==> src/rtl/cpu_isa_pkg.sv <==
// ISA definitions shared by decode-side blocks: field positions, opcode classes,
// decode-stage state encoding and small field-extraction helpers.
package cpu_isa_pkg;

   localparam int ISA_DATA_W = 16;
   localparam int ISA_REG_AW = 3;
   localparam int NUM_REGS   = 1 << ISA_REG_AW;

   localparam int OPC_HI   = 15;
   localparam int OPC_LO   = 12;
   localparam int RD_HI    = 11;
   localparam int RD_LO    = 9;
   localparam int RS_HI    = 8;
   localparam int RS_LO    = 6;
   localparam int RT_HI    = 5;
   localparam int RT_LO    = 3;
   localparam int IMM6_HI  = 5;
   localparam int IMM12_HI = 11;

   typedef logic [3:0]            opcode_t;
   typedef logic [ISA_REG_AW-1:0] reg_addr_t;
   typedef logic [ISA_DATA_W-1:0] word_t;

   localparam opcode_t OP_RTYPE       = 4'd0;
   localparam opcode_t OP_LAST_WRITER = 4'd8;
   localparam opcode_t OP_SW          = 4'd9;
   localparam opcode_t OP_BEQ         = 4'd10;
   localparam opcode_t OP_BNE         = 4'd11;
   localparam opcode_t OP_J_FIRST     = 4'd12;
   localparam opcode_t OP_J_LAST      = 4'd15;

   typedef enum logic [1:0] {
      ST_IDLE   = 2'd0,
      ST_DECODE = 2'd1,
      ST_ISSUE  = 2'd2
   } state_e;

   typedef enum logic [1:0] {
      SRC2_NONE = 2'd0,
      SRC2_RT   = 2'd1,
      SRC2_RD   = 2'd2
   } src2_e;

   function automatic logic writes_rd(opcode_t opc);
      return opc <= OP_LAST_WRITER;
   endfunction

   function automatic logic reads_rs(opcode_t opc);
      return opc < OP_J_FIRST;
   endfunction

   // Stores and branches carry their second operand in the rd field.
   function automatic src2_e port2_src(opcode_t opc);
      if (opc == OP_RTYPE) return SRC2_RT;
      if (opc == OP_SW || opc == OP_BEQ || opc == OP_BNE) return SRC2_RD;
      return SRC2_NONE;
   endfunction

   function automatic word_t extend_imm(word_t w);
      opcode_t opc = w[OPC_HI:OPC_LO];
      if (opc == OP_RTYPE) return '0;
      if (opc >= OP_J_FIRST) return {{(ISA_DATA_W-IMM12_HI-1){1'b0}}, w[IMM12_HI:0]};
      return {{(ISA_DATA_W-IMM6_HI-1){w[IMM6_HI]}}, w[IMM6_HI:0]};
   endfunction

endpackage

==> src/rtl/reg_scoreboard.sv <==
// Busy bit per architectural register for RAW hazard detection; r0 is never busy.
module reg_scoreboard
   import cpu_isa_pkg::*;
(
   input  logic                  clock,
   input  logic                  reset,
   input  logic                  set_en_i,
   input  logic [ISA_REG_AW-1:0] set_reg_i,
   input  logic                  clr_en_i,
   input  logic [ISA_REG_AW-1:0] clr_reg_i,
   input  logic [ISA_REG_AW-1:0] q1_reg_i,
   input  logic [ISA_REG_AW-1:0] q2_reg_i,
   output logic                  q1_busy_o,
   output logic                  q2_busy_o
);

   logic [NUM_REGS-1:0] busy_q;
   logic [NUM_REGS-1:0] busy_d;

   for (genvar gi = 0; gi < NUM_REGS; gi++) begin : g_busy
      if (gi == 0) begin : g_zero
         assign busy_d[gi] = 1'b0;
      end else begin : g_reg
         // A set on the same edge as a clear of this register must win.
         assign busy_d[gi] = (set_en_i && set_reg_i == reg_addr_t'(gi)) ||
                             (busy_q[gi] && !(clr_en_i && clr_reg_i == reg_addr_t'(gi)));
      end
   end

   always_ff @(posedge clock or posedge reset) begin
      if (reset) begin
         busy_q <= '0;
      end else begin
         busy_q <= busy_d;
      end
   end

   assign q1_busy_o = (q1_reg_i != '0) && busy_q[q1_reg_i];
   assign q2_busy_o = (q2_reg_i != '0) && busy_q[q2_reg_i];

endmodule

==> src/rtl/operand_fetch_stage.sv <==
// Decode / operand-fetch stage: holds one instruction, reads its sources once no RAW
// hazard is pending, and offers the decoded bundle to execute over valid/ready.
module operand_fetch_stage
   import cpu_isa_pkg::*;
#(
   parameter int DATA_W = ISA_DATA_W,
   parameter int REG_AW = ISA_REG_AW
) (
   input  logic              clock,
   input  logic              reset,
   input  logic              instr_valid,
   input  logic [DATA_W-1:0] instr,
   output logic              instr_ready,
   output logic [REG_AW-1:0] readReg1,
   output logic [REG_AW-1:0] readReg2,
   input  logic [DATA_W-1:0] readData1,
   input  logic [DATA_W-1:0] readData2,
   output logic              op_valid,
   input  logic              op_ready,
   output logic [3:0]        op_opcode,
   output logic [DATA_W-1:0] op_a,
   output logic [DATA_W-1:0] op_b,
   output logic [DATA_W-1:0] op_imm,
   output logic [REG_AW-1:0] op_dest,
   input  logic              wb_valid,
   input  logic [REG_AW-1:0] wb_reg
);

   state_e    state_q, state_d;
   word_t     ir_q;
   word_t     op_a_q, op_b_q, op_imm_q;
   opcode_t   op_opcode_q;
   reg_addr_t op_dest_q;

   opcode_t   ir_opc;
   reg_addr_t src1, src2, dest;
   logic      ir_load, capture, hazard, q1_busy, q2_busy;

   assign ir_opc = ir_q[OPC_HI:OPC_LO];

   // Read addresses always follow IR, so they keep the last instruction while idle.
   always_comb begin
      src1 = reads_rs(ir_opc) ? ir_q[RS_HI:RS_LO] : '0;
      dest = writes_rd(ir_opc) ? ir_q[RD_HI:RD_LO] : '0;
      case (port2_src(ir_opc))
         SRC2_RT: src2 = ir_q[RT_HI:RT_LO];
         SRC2_RD: src2 = ir_q[RD_HI:RD_LO];
         default: src2 = '0;
      endcase
   end

   assign readReg1 = src1;
   assign readReg2 = src2;

   reg_scoreboard u_scoreboard (
      .clock     (clock),
      .reset     (reset),
      .set_en_i  (capture && dest != '0),
      .set_reg_i (dest),
      .clr_en_i  (wb_valid),
      .clr_reg_i (wb_reg),
      .q1_reg_i  (src1),
      .q2_reg_i  (src2),
      .q1_busy_o (q1_busy),
      .q2_busy_o (q2_busy)
   );

   assign hazard = q1_busy || q2_busy;

   always_comb begin
      state_d = state_q;
      ir_load = 1'b0;
      capture = 1'b0;
      case (state_q)
         ST_IDLE: begin
            if (instr_valid) begin
               ir_load = 1'b1;
               state_d = ST_DECODE;
            end
         end
         ST_DECODE: begin
            if (!hazard) begin
               capture = 1'b1;
               state_d = ST_ISSUE;
            end
         end
         ST_ISSUE: begin
            if (op_ready) state_d = ST_IDLE;
         end
         default: state_d = ST_IDLE;
      endcase
   end

   always_ff @(posedge clock or posedge reset) begin
      if (reset) begin
         state_q     <= ST_IDLE;
         ir_q        <= '0;
         op_a_q      <= '0;
         op_b_q      <= '0;
         op_imm_q    <= '0;
         op_opcode_q <= '0;
         op_dest_q   <= '0;
      end else begin
         state_q <= state_d;
         if (ir_load) ir_q <= instr;
         if (capture) begin
            op_a_q      <= readData1;
            op_b_q      <= readData2;
            op_imm_q    <= extend_imm(ir_q);
            op_opcode_q <= ir_opc;
            op_dest_q   <= dest;
         end
      end
   end

   assign instr_ready = (state_q == ST_IDLE);
   assign op_valid    = (state_q == ST_ISSUE);
   assign op_opcode   = op_opcode_q;
   assign op_a        = op_a_q;
   assign op_b        = op_b_q;
   assign op_imm      = op_imm_q;
   assign op_dest     = op_dest_q;

endmodule

==> config.mk <==
export PLATFORM = ihp-sg13g2
export DESIGN_NAME = operand_fetch_stage
export DESIGN_NICKNAME = d
export VERILOG_FILES = /design/src/rtl/cpu_isa_pkg.sv /design/src/rtl/reg_scoreboard.sv /design/src/rtl/operand_fetch_stage.sv
export SDC_FILE = /design/constraint.sdc
export NUM_CORES = 1
export LEC_CHECK = 0
export ABC_CLOCK_PERIOD_IN_PS = 2700
export BUFFER_PORTS_ARGS = -buffer_cell sg13g2_buf_2
export CAP_MARGIN = 20
export CORE_MARGIN = 20
export CORE_UTILIZATION = 30
export CTS_BUF_LIST = sg13g2_buf_8
export DETAILED_ROUTE_END_ITERATION = 8
export PLACE_DENSITY = 0.48
export SYNTH_ARGS = -nofsm -noshare
export SYNTH_HDL_FRONTEND = slang
export SYNTH_HIERARCHICAL = 1
export SYNTH_SLANG_ARGS = --single-unit
==> constraint.sdc <==
create_clock -name clock -period 2.7 [get_ports clock]
set_input_delay 0.405 -clock clock [delete_from_list [all_inputs] [get_ports clock]]
set_output_delay 0.405 -clock clock [all_outputs]
set_load 0.01 [all_outputs]
==> results.cfg, run 1 <==
[yosys]
syn_area_um2 = 6280
ys_types = 28
syn_inst = 261
seq_area_frac_synth = 0.601
yosys_warnings = 4
synth-seq-cells = 77
yosysTopAreaCellShare = 0.601
avgSynthCellArea_um2 = 24.0
ys_top_cells_by_area = dfrbpq_1 60%, mux2_1 18%, buf_16 2.9%
yosys.area.top_type = dfrbpq_1
syn_nets = 317

[floorplan]
die_y_um = 185
initial_utilization = 0.312
row_count = 37
core_um2 = 20100
dieArea_um2 = 34100
fp.dieW_um = 185
nWellTaps = 0
ios = 119

[global_routing]
gr-usage-metal2 = 0.115
use_metal4 = 0
grt_first_pass_wirelength_mm = 19.4
grt_max_degree = 17
grt_pass1_vias = 2755
antenna_found_initial = 0
overflow = 0
grt-busiest-layer = Metal2
grt_util_metal3 = 0.0980
grtUsageTotal = 0.0530

[layout]
register_area_um2 = 3770
n_fill_cell = 1290
drive_gt1_frac = 0.341
areaGrowthSynthToFinish_pct = 21.8
stdcell_count = 410
multi_input_comb_area_um2 = 2130
nNetsFinal = 465
num_antenna_cells = 0
post-route-util = 0.379

[timing]
fin_tns_setup_ps = 0
tightest_slew_ps = 423
clock_skew_ps = 3.17
min_period_ps = 2080
grt_setup_unrepaired = no
max_slew_margin = 0.831
drv_fanout = 1
slew_violations = 0
setup_viol = 0
fin_crit_sh = 0.770
hold_violations = 0
fmax_mhz = 481

[worst_hold_path]
min_path_type = reg -> reg

[power]
p_per_area_nw_per_um2 = 634
p_leak_nw = 822
vdd.ir_drop.worst_v = 0.00482

[run_status]
outcome = finished, violations left
violations = fanout limit

[clocking]
post_cts_resized = 0
postCtsSetupBuffers = 0
cts_max_path_buffers = 2
ctsHtreeMaxLevel = 4
cts_buffers = 17
clkSinkCount = 77
ctsHoldBuffers = 0
cts-root-buf = buf_8
clk_latency_ps = 220
clk_pin_slew_ps = 30
cts_tree = done

[placement]
gp_congestion = 0.560
dp_hpwl_mm = 10.7
placed_cells = 390
port_buffers = 118

[detailed_routing]
vias = 2363
wl_metal2_mm = 6.45
drc = 0
post_drt_wl_per_cell_um = 32.1
drt_iter0_markers = 52
antenna_left = 0
routed_wl_mm = 13.2
route.metal4.wl_um = 18
metal3_length_mm = 6.68
drtPass1Iterations = 4
vias_per_cell = 5.76

[worst_setup_path]
cp-end-kind = register
cp.required_ps = 2810
worst-setup-path-type = reg -> reg
start_kind = register
critPathArrivalTime_ps = 2190
crit_fanout = 8

[flow_run]
cap_viol_max_count = 0
[layout make-up]
cell class                      instances  share of cell area
Clock buffer                           17              0.0525
Clock inverter                          3             0.00214
Multi-Input combinational cell        158               0.279
Timing Repair Buffer                  144               0.165
Inverter                               11             0.00783
Sequential cell                        77               0.494
[final timing paths]
check,depth (start not counted),slack [ps],startpoint,endpoint
min in group asynchronous,2,550,reset,u_scoreboard/busy_q[4]
max,11,620,ir_q[12],op_a[2]
min reg2reg,1,270,state_q[1],state_q[0]
min,1,270,state_q[1],state_q[0]
max in group asynchronous,5,1530,reset,op_a[8]
max reg2reg,11,620,ir_q[12],op_a[2]
[cell usage after synthesis]
master and instances:
a21o_1 1, a21oi_1 7, a221oi_1 1, a22oi_1 8
and2_1 3, and3_1 6, buf_1 5, buf_16 4
buf_2 2, buf_4 2, buf_8 2, dfrbpq_1 77
inv_1 11, mux2_1 63, mux4_1 2, nand2_1 7
nand2_2 2, nand2b_1 7, nand2b_2 1, nand3_1 3
nand3b_1 4, nor2_1 4, nor2b_1 10, nor3_1 7
nor4_2 1, o21ai_1 16, or2_1 3, or3_1 2
[cells by family (layout without fill, tap and decap cells)]
kind of cell,after synthesis,count (layout),synth area share
AOI/OAI and AO/OA,33,33,0.0514
buffers and inverters,26,175,0.0593
DFF,77,77,0.601
muxes,65,65,0.194
and+or+nand+nor,60,60,0.0940
[flip-flops by register name (all words and copies together), names as in the netlist]
name,flops
op_a,16
op_dest,3
state_q,2
ir_q,16
op_b,16
op_opcode,4
op_imm,13
u_scoreboard/busy_q,7
[stage by stage]
stage | power [mW] | setup slack, ps | instance area [um2] | hold WS (ps)
after floorplan | 3.70 | 564 | 6280 | 250
after global placement | 4.15 | 687 | 7220 | 263
after detailed placement | 4.16 | 603 | 7220 | 264
after CTS | 4.92 | 588 | 7640 | 273
after global routing | 5.12 | 428 | 7640 | 292
final | 4.84 | 620 | 7640 | 271
[placed cells by master (no fill, tap or decap)]
cell type  instances
buf_2            119
dfrbpq_1          77
mux2_1            63
buf_1             25
buf_8             17
o21ai_1           16
inv_1             14
nor2b_1           10
a22oi_1            8
nand2b_1           7
nand2_1            7
a21oi_1            7
nor3_1             7
and3_1             6
nor2_1             4
nand3b_1           4
or2_1              3
and2_1             3
nand3_1            3
nand2_2            2
or3_1              2
mux4_1             2
nand2b_2           1
nor4_2             1
a221oi_1           1
a21o_1             1
[routing by layer]
metal,up-vias,part of all wire
Metal1,1277,-
Metal2,1080,0.49
Metal3,6,0.51
Metal4,0,0.0014
Metal5,-,0
[worst max-delay path: stages (launching register included)]
cell and delay [ps]:
dfrbpq_1 240, or2_1 130, nand3_1 90, a21oi_1 220, mux4_1 290, nand2_1 50
o21ai_1 50, or2_1 120, or2_1 190, buf_1 210, buf_1 210, mux2_1 170
[where the power goes]
| group | internal (mW) | switching, mW | total [mW] |
|---|---|---|---|
| clock | 0.461 | 0.289 | 0.750 |
| sequential | 2.32 | 0.234 | 2.55 |
| combinational | 0.869 | 0.670 | 1.54 |
| total | 3.65 | 1.19 | 4.84 |
Note: power is estimated with default switching activity, not from simulation.
==> inputs of run 2 (changes only) <==
Settings changed: ABC_AREA from default to 1, ABC_CLOCK_PERIOD_IN_PS 2700 to 2100.
Clock period 2.7 ns to 2.1 ns, I/O delays scaled along.
==> run 2 against run 1 <==
  * Worst hold slack worse by 6.3 ps
  * Setup slack worse by 400 ps
  * Sequential power up 26%
  * Fmax up 11%
  * Sequential share of layout area down 1.2 points
  * Synthesized cell count up 28%
  * Wire length up 3.2%
  * Highest routed layer unchanged
  * The run still ends with fanout limit unresolved
  * Synthesized area down 1.6%
==> results.cfg, run 2 <==
[power]
p_leak_nw = 801
vdd.ir_drop.worst_v = 0.00763
power_mw = 6.37
switching_share = 0.270
p_comb_frac = 0.342
p_clk_frac = 0.153
p_seq_frac = 0.505
p_per_area_nw_per_um2 = 814
power.switching_mw = 1.72
intPower_mw = 4.65

[worst_setup_path]
crit_chain = nor2_1, nand3_1, buf_1, o21ai_1, nand2_1, nor2b_1, nor2b_1, nor2_1, nand2_2, buf_1, buf_1, mux2_1
max_stage_delay_ps = 200
start_kind = register
cp-end-kind = register
cp_common_cell = buf_1
worst-setup-path-type = reg -> reg
reg2reg_slack_ps = 220
crit_fanout = 8
cpMaxStageDelayCell = o21ai_1
critPathArrivalTime_ps = 1980
cp.required_ps = 2210

[timing]
hold_violations = 0
slew_violations = 0
max_slew_margin = 0.871
min_period_ps = 1880
clock_skew_ps = 12.4
setup_viol = 0
fmax_mhz = 532
tightest_slew_ps = 325
worst_slack_ps = 221
drv_fanout = 1
fin_crit_sh = 0.895

[yosys]
syn_nets = 389
yosysMostFrequentCell = dfrbpq_1
synth_ff_type = dfrbpq_1
avgSynthCellArea_um2 = 18.5
seq_area_frac_synth = 0.611
syn_inst = 333
ys_types = 20
synth-seq-cells = 77
ys_top_cells_by_area = dfrbpq_1 61%, mux2_1 10%, nand2_1 5.3%
ys_top_cells_by_count = 77 x dfrbpq_1, 45 x nand2_1, 35 x inv_1, 35 x mux2_1, 33 x o21ai_1
yosysTopAreaCellShare = 0.611
syn_area_um2 = 6170
yosys_warnings = 4
yosys.area.top_type = dfrbpq_1

[detailed_routing]
routed_wl_mm = 13.6
antenna_left = 0
drt_iter0_markers = 113
drc = 0
route.metal4.wl_um = 70
highest_layer = Metal4
vias = 2703
vias_per_cell = 5.47
wl_metal2_mm = 6.33
post_drt_wl_per_cell_um = 27.5
drtPass1Iterations = 4
metal3_length_mm = 7.16

[floorplan]
ios = 119
die_y_um = 183
row_count = 37
dieArea_um2 = 33700
initial_utilization = 0.309
nWellTaps = 0
core_um2 = 20000
fp.dieW_um = 183

[clocking]
cts_max_path_buffers = 2
cts-root-buf = buf_8
cts_tree = done
clk_latency_ps = 230
ctsHtreeMaxLevel = 4
clk_pin_slew_ps = 30
cts_buffers = 17
clkSinkCount = 77

[global_routing]
grt_first_pass_wirelength_mm = 20.4
grtUsageTotal = 0.0550
overflow = 0
antenna_found_initial = 0
grt_max_degree = 17
grt_pass1_vias = 3025

[placement]
port_buffers = 118
pre_cts_ws_ps = 74.8
dp_hpwl_mm = 11.0
gp_congestion = 0.553

[worst_hold_path]
min_path_type = in -> reg

[layout]
layout_commonest_cell = buf_2
multi_input_comb_area_um2 = 2060
register_area_um2 = 3770
nNetsFinal = 549
post-route-util = 0.391
num_antenna_cells = 0
drive_gt1_frac = 0.318
layout_common_cells = 124 x buf_2, 77 x dfrbpq_1, 45 x nand2_1
areaGrowthSynthToFinish_pct = 26.8
n_fill_cell = 1286

[flow_run]
cap_viol_max_count = 0

[run_status]
outcome = finished, violations left
violations = fanout limit
## run 2: cell types whose count changed after synthesis, moves of 10 or more
cell	change
inv_1	+24
o21ai_1	+17
mux2_1	-28
nand2_1	+38
a21oi_1	+10
nor2_1	+27
## run 2: cell type report
type | instances | area share
inverter | 38 | 0.0271
clock inverter | 3 | 0.00209
timing repair buffer | 155 | 0.174
sequential | 77 | 0.482
clock buffer | 17 | 0.0512
multi-input combinational | 204 | 0.263
## run 2: through the flow
step / setup TNS [ps] / cells / instance area (um2) / hold WS, ps
global placement: 0 / 469 / 7360 / 284
floorplan: 0 / 333 / 6170 / 270
global route: -0.501 / 494 / 7830 / 225
CTS: 0 / 489 / 7780 / 255
finish: 0 / 494 / 7830 / 265
detailed placement: 0 / 469 / 7360 / 283
## run 2: final timing paths
path                                         from                      to  cells after the start
setup reg to reg                         ir_q[12]                 op_a[8]                     12
hold / removal                          instr[12]                ir_q[12]                      3
max in group asynchronous                   reset              op_imm[10]                      5
min in group asynchronous                   reset  u_scoreboard/busy_q[5]                      2
hold reg to reg            u_scoreboard/busy_q[1]  u_scoreboard/busy_q[1]                      2
setup / recovery                         ir_q[12]                 op_a[8]                     12
## run 2: kinds of logic after synthesis
| family | Yosys count | share of synthesized area |
|---|---|---|
| DFF | 77 | 0.611 |
| and+or+nand+nor | 119 | 0.157 |
| muxes | 35 | 0.103 |
| AOI/OAI and AO/OA | 50 | 0.0735 |
| buffers and inverters | 52 | 0.0558 |
## run 2: routing by layer
metal	track usage	vias up
Metal5	0	-
Metal2	0.115	1236
Metal4	0	0
Metal1	-	1452
Metal3	0.106	15
## run 2: timing repair
item / CTS / global route
gates resized for setup: 0 / 3
endpoints found under the setup margin: 0 / 45
setup buffers: 0 / 5
hold buffers: 0 / 0
endpoints found under the hold margin: 0 / 0
## run 2: worst max-delay path, delay by kind of cell, from the launching register on
kind,cells,cell delay (ps)
simple gates,7,700
buf+inv,3,510
compound gates,1,200
flops,1,180
mux,1,170
## run 2: power groups by stage
stage | clock network, mW | registers, mW | logic (mW)
6_report | 0.974 | 3.22 | 2.18
2_1_floorplan | 0 | 3.30 | 1.27
5_1_grt | 1.05 | 3.28 | 2.44
4_1_cts | 1.00 | 3.23 | 2.21
3_5_place_dp | 0 | 3.25 | 2.19
3_3_place_gp | 0 | 3.25 | 2.18
==> inputs of run 3 (changes only) <==
Settings changed: BUFFER_PORTS_ARGS -buffer_cell sg13g2_buf_2 to -buffer_cell sg13g2_buf_4.
==> run 3 against run 2 <==
  * The run still ends with fanout limit unresolved
  * Sequential share of layout area is 3.7 points lower
  * Sequential power hardly changed
  * Final area increased by 8.4%
  * Total power rose by 4.9%
  * Clock-buffer cell count did not move
  * Setup slack got worse by 33 ps
  * Final cell count increased by 0.61%
  * Highest routed layer is now Metal5
  * Wire length grew 1.1%
  * Clock power is essentially flat
  * Largest cell class unchanged
  * Register-to-register slack got worse by 30 ps
  * Global-route usage is essentially flat
  * Core utilization rose by 3.3 points
==> results.cfg, run 3 (synthesized netlist as in run 2, its figures left out) <==
[placement]
dp_hpwl_mm = 11.2
gp_congestion = 0.547
port_buffers = 118
pre_cts_ws_ps = 13.0

[clocking]
cts_max_path_buffers = 2
cts_tree = done
ctsHtreeMaxLevel = 4
cts_buffers = 17
cts-root-buf = buf_8
clk_latency_ps = 220
clk_pin_slew_ps = 30
clkSinkCount = 77

[worst_setup_path]
cp.required_ps = 2200
crit_fanout = 8
startpoint = ir_q[15]
critPathArrivalTime_ps = 2020
start_kind = register
worst-setup-path-type = reg -> reg
regToRegStartpoint = ir_q[15]
cp-end-kind = register

[timing]
slew_violations = 0
hold_violations = 0
grt_setup_unrepaired = no
setup_viol = 0
tightest_slew_ps = 317
clock_skew_ps = 2.21
worst_slack_ps = 188
fin_tns_setup_ps = 0
min_period_ps = 1910
fin_crit_sh = 0.911
fmax_mhz = 523
max_slew_margin = 0.873
drv_fanout = 1

[power]
intPower_mw = 4.94
p_seq_frac = 0.486
p_leak_nw = 784
switching_share = 0.261
vdd.ir_drop.worst_v = 0.00716
p_per_area_nw_per_um2 = 788
p_comb_frac = 0.369
power.switching_mw = 1.75
p_clk_frac = 0.146

[detailed_routing]
vias_per_cell = 5.50
antenna_left = 0
post_drt_wl_per_cell_um = 27.6
drtPass1Iterations = 4
drt_iter0_markers = 81
routed_wl_mm = 13.7
vias = 2733
drc = 0

[layout]
nNetsFinal = 552
layout_commonest_cell = buf_4
layout_common_cells = 118 x buf_4, 77 x dfrbpq_1, 45 x nand2_1
num_antenna_cells = 0
areaGrowthSynthToFinish_pct = 37.5
drive_gt1_frac = 0.312

[floorplan]
dieArea_um2 = 33700
fp.dieW_um = 183
nWellTaps = 0
row_count = 37
initial_utilization = 0.309
ios = 119
die_y_um = 183
core_um2 = 20000

[global_routing]
overflow = 0
grt_first_pass_wirelength_mm = 20.5
antenna_found_initial = 0
grt_max_degree = 17
grt_pass1_vias = 3006
grtUsageTotal = 0.0553

[worst_hold_path]
min_path_type = in -> reg
hp-start = instr[14]

[run_status]
outcome = finished, violations left
violations = fanout limit

[flow_run]
cap_viol_max_count = 0
## run 3: what timing repair did
action	4_1_cts	5_1_grt
setup buffers	0	5
gates resized for setup	0	1
hold buffers	0	0
endpoints found under the setup margin	0	41
## run 3: layer usage
| metal | global-route usage | share of wire | vias to the layer above | wire, um |
|---|---|---|---|---|
| Metal2 | 0.120 | 0.48 | 1238 | 6520 |
| Metal4 | 0 | 0.0097 | 2 | 133 |
| Metal5 | 0 | 0.00022 | - | 3 |
| Metal1 | - | - | 1461 | - |
| Metal3 | 0.103 | 0.51 | 32 | 7050 |
## run 3: critical path, stage by stage (launching register included)
cell,delay (ps)
dfrbpq_1,190
inv_1,80
nor3_1,200
nand2_1,90
o21ai_1,50
buf_2,150
nor2_2,50
nor2b_1,80
nand2_1,70
nand2_1,40
nor2b_1,40
nor2b_1,50
nor2_1,50
nand2_2,90
buf_1,160
buf_1,200
mux2_1,200
## run 3: path summary, 6_finish.rpt
path	end	slack, ps	cells after the start
max	op_b[6]	190	16
min	ir_q[14]	270	3
max reg2reg	op_b[6]	190	16
min reg2reg	op_imm[1]	290	2
max in group asynchronous	op_b[2]	1100	4
min in group asynchronous	op_opcode[2]	440	2
## run 3: layout make-up
type / count / area, um2
clock buffers: 17 / 401
repair buffers: 158 / 2030
fillers: 1214 / 11500
clock inverters: 3 / 16.3
multi-input cells: 204 / 2060
flip-flops and latches: 77 / 3770
inverters: 38 / 212
## run 3: per-stage QoR
| step | cell area (um2) | std cells | hold WS, ps | util | total power [mW] |
|---|---|---|---|---|---|
| 4_1_cts | 8450 | 492 | 254 | 0.422 | 6.76 |
| 3_3_place_gp | 8030 | 472 | 282 | 0.401 | 5.75 |
| 3_5_place_dp | 8030 | 472 | 284 | 0.401 | 5.75 |
| 2_1_floorplan | 6170 | 333 | 270 | - | 4.58 |
| 6_report | 8490 | 497 | 267 | 0.424 | 6.69 |
| 5_1_grt | 8490 | 497 | 253 | 0.424 | 7.10 |
## run 3: power by group through the flow
stage / Sequential [mW] / Clock (mW) / Combinational [mW]
final: 3.25 / 0.973 / 2.47
after CTS: 3.27 / 1.01 / 2.49
after global placement: 3.28 / 0 / 2.47
after detailed placement: 3.28 / 0 / 2.47
after floorplan: 3.30 / 0 / 1.27
after global routing: 3.31 / 1.07 / 2.72
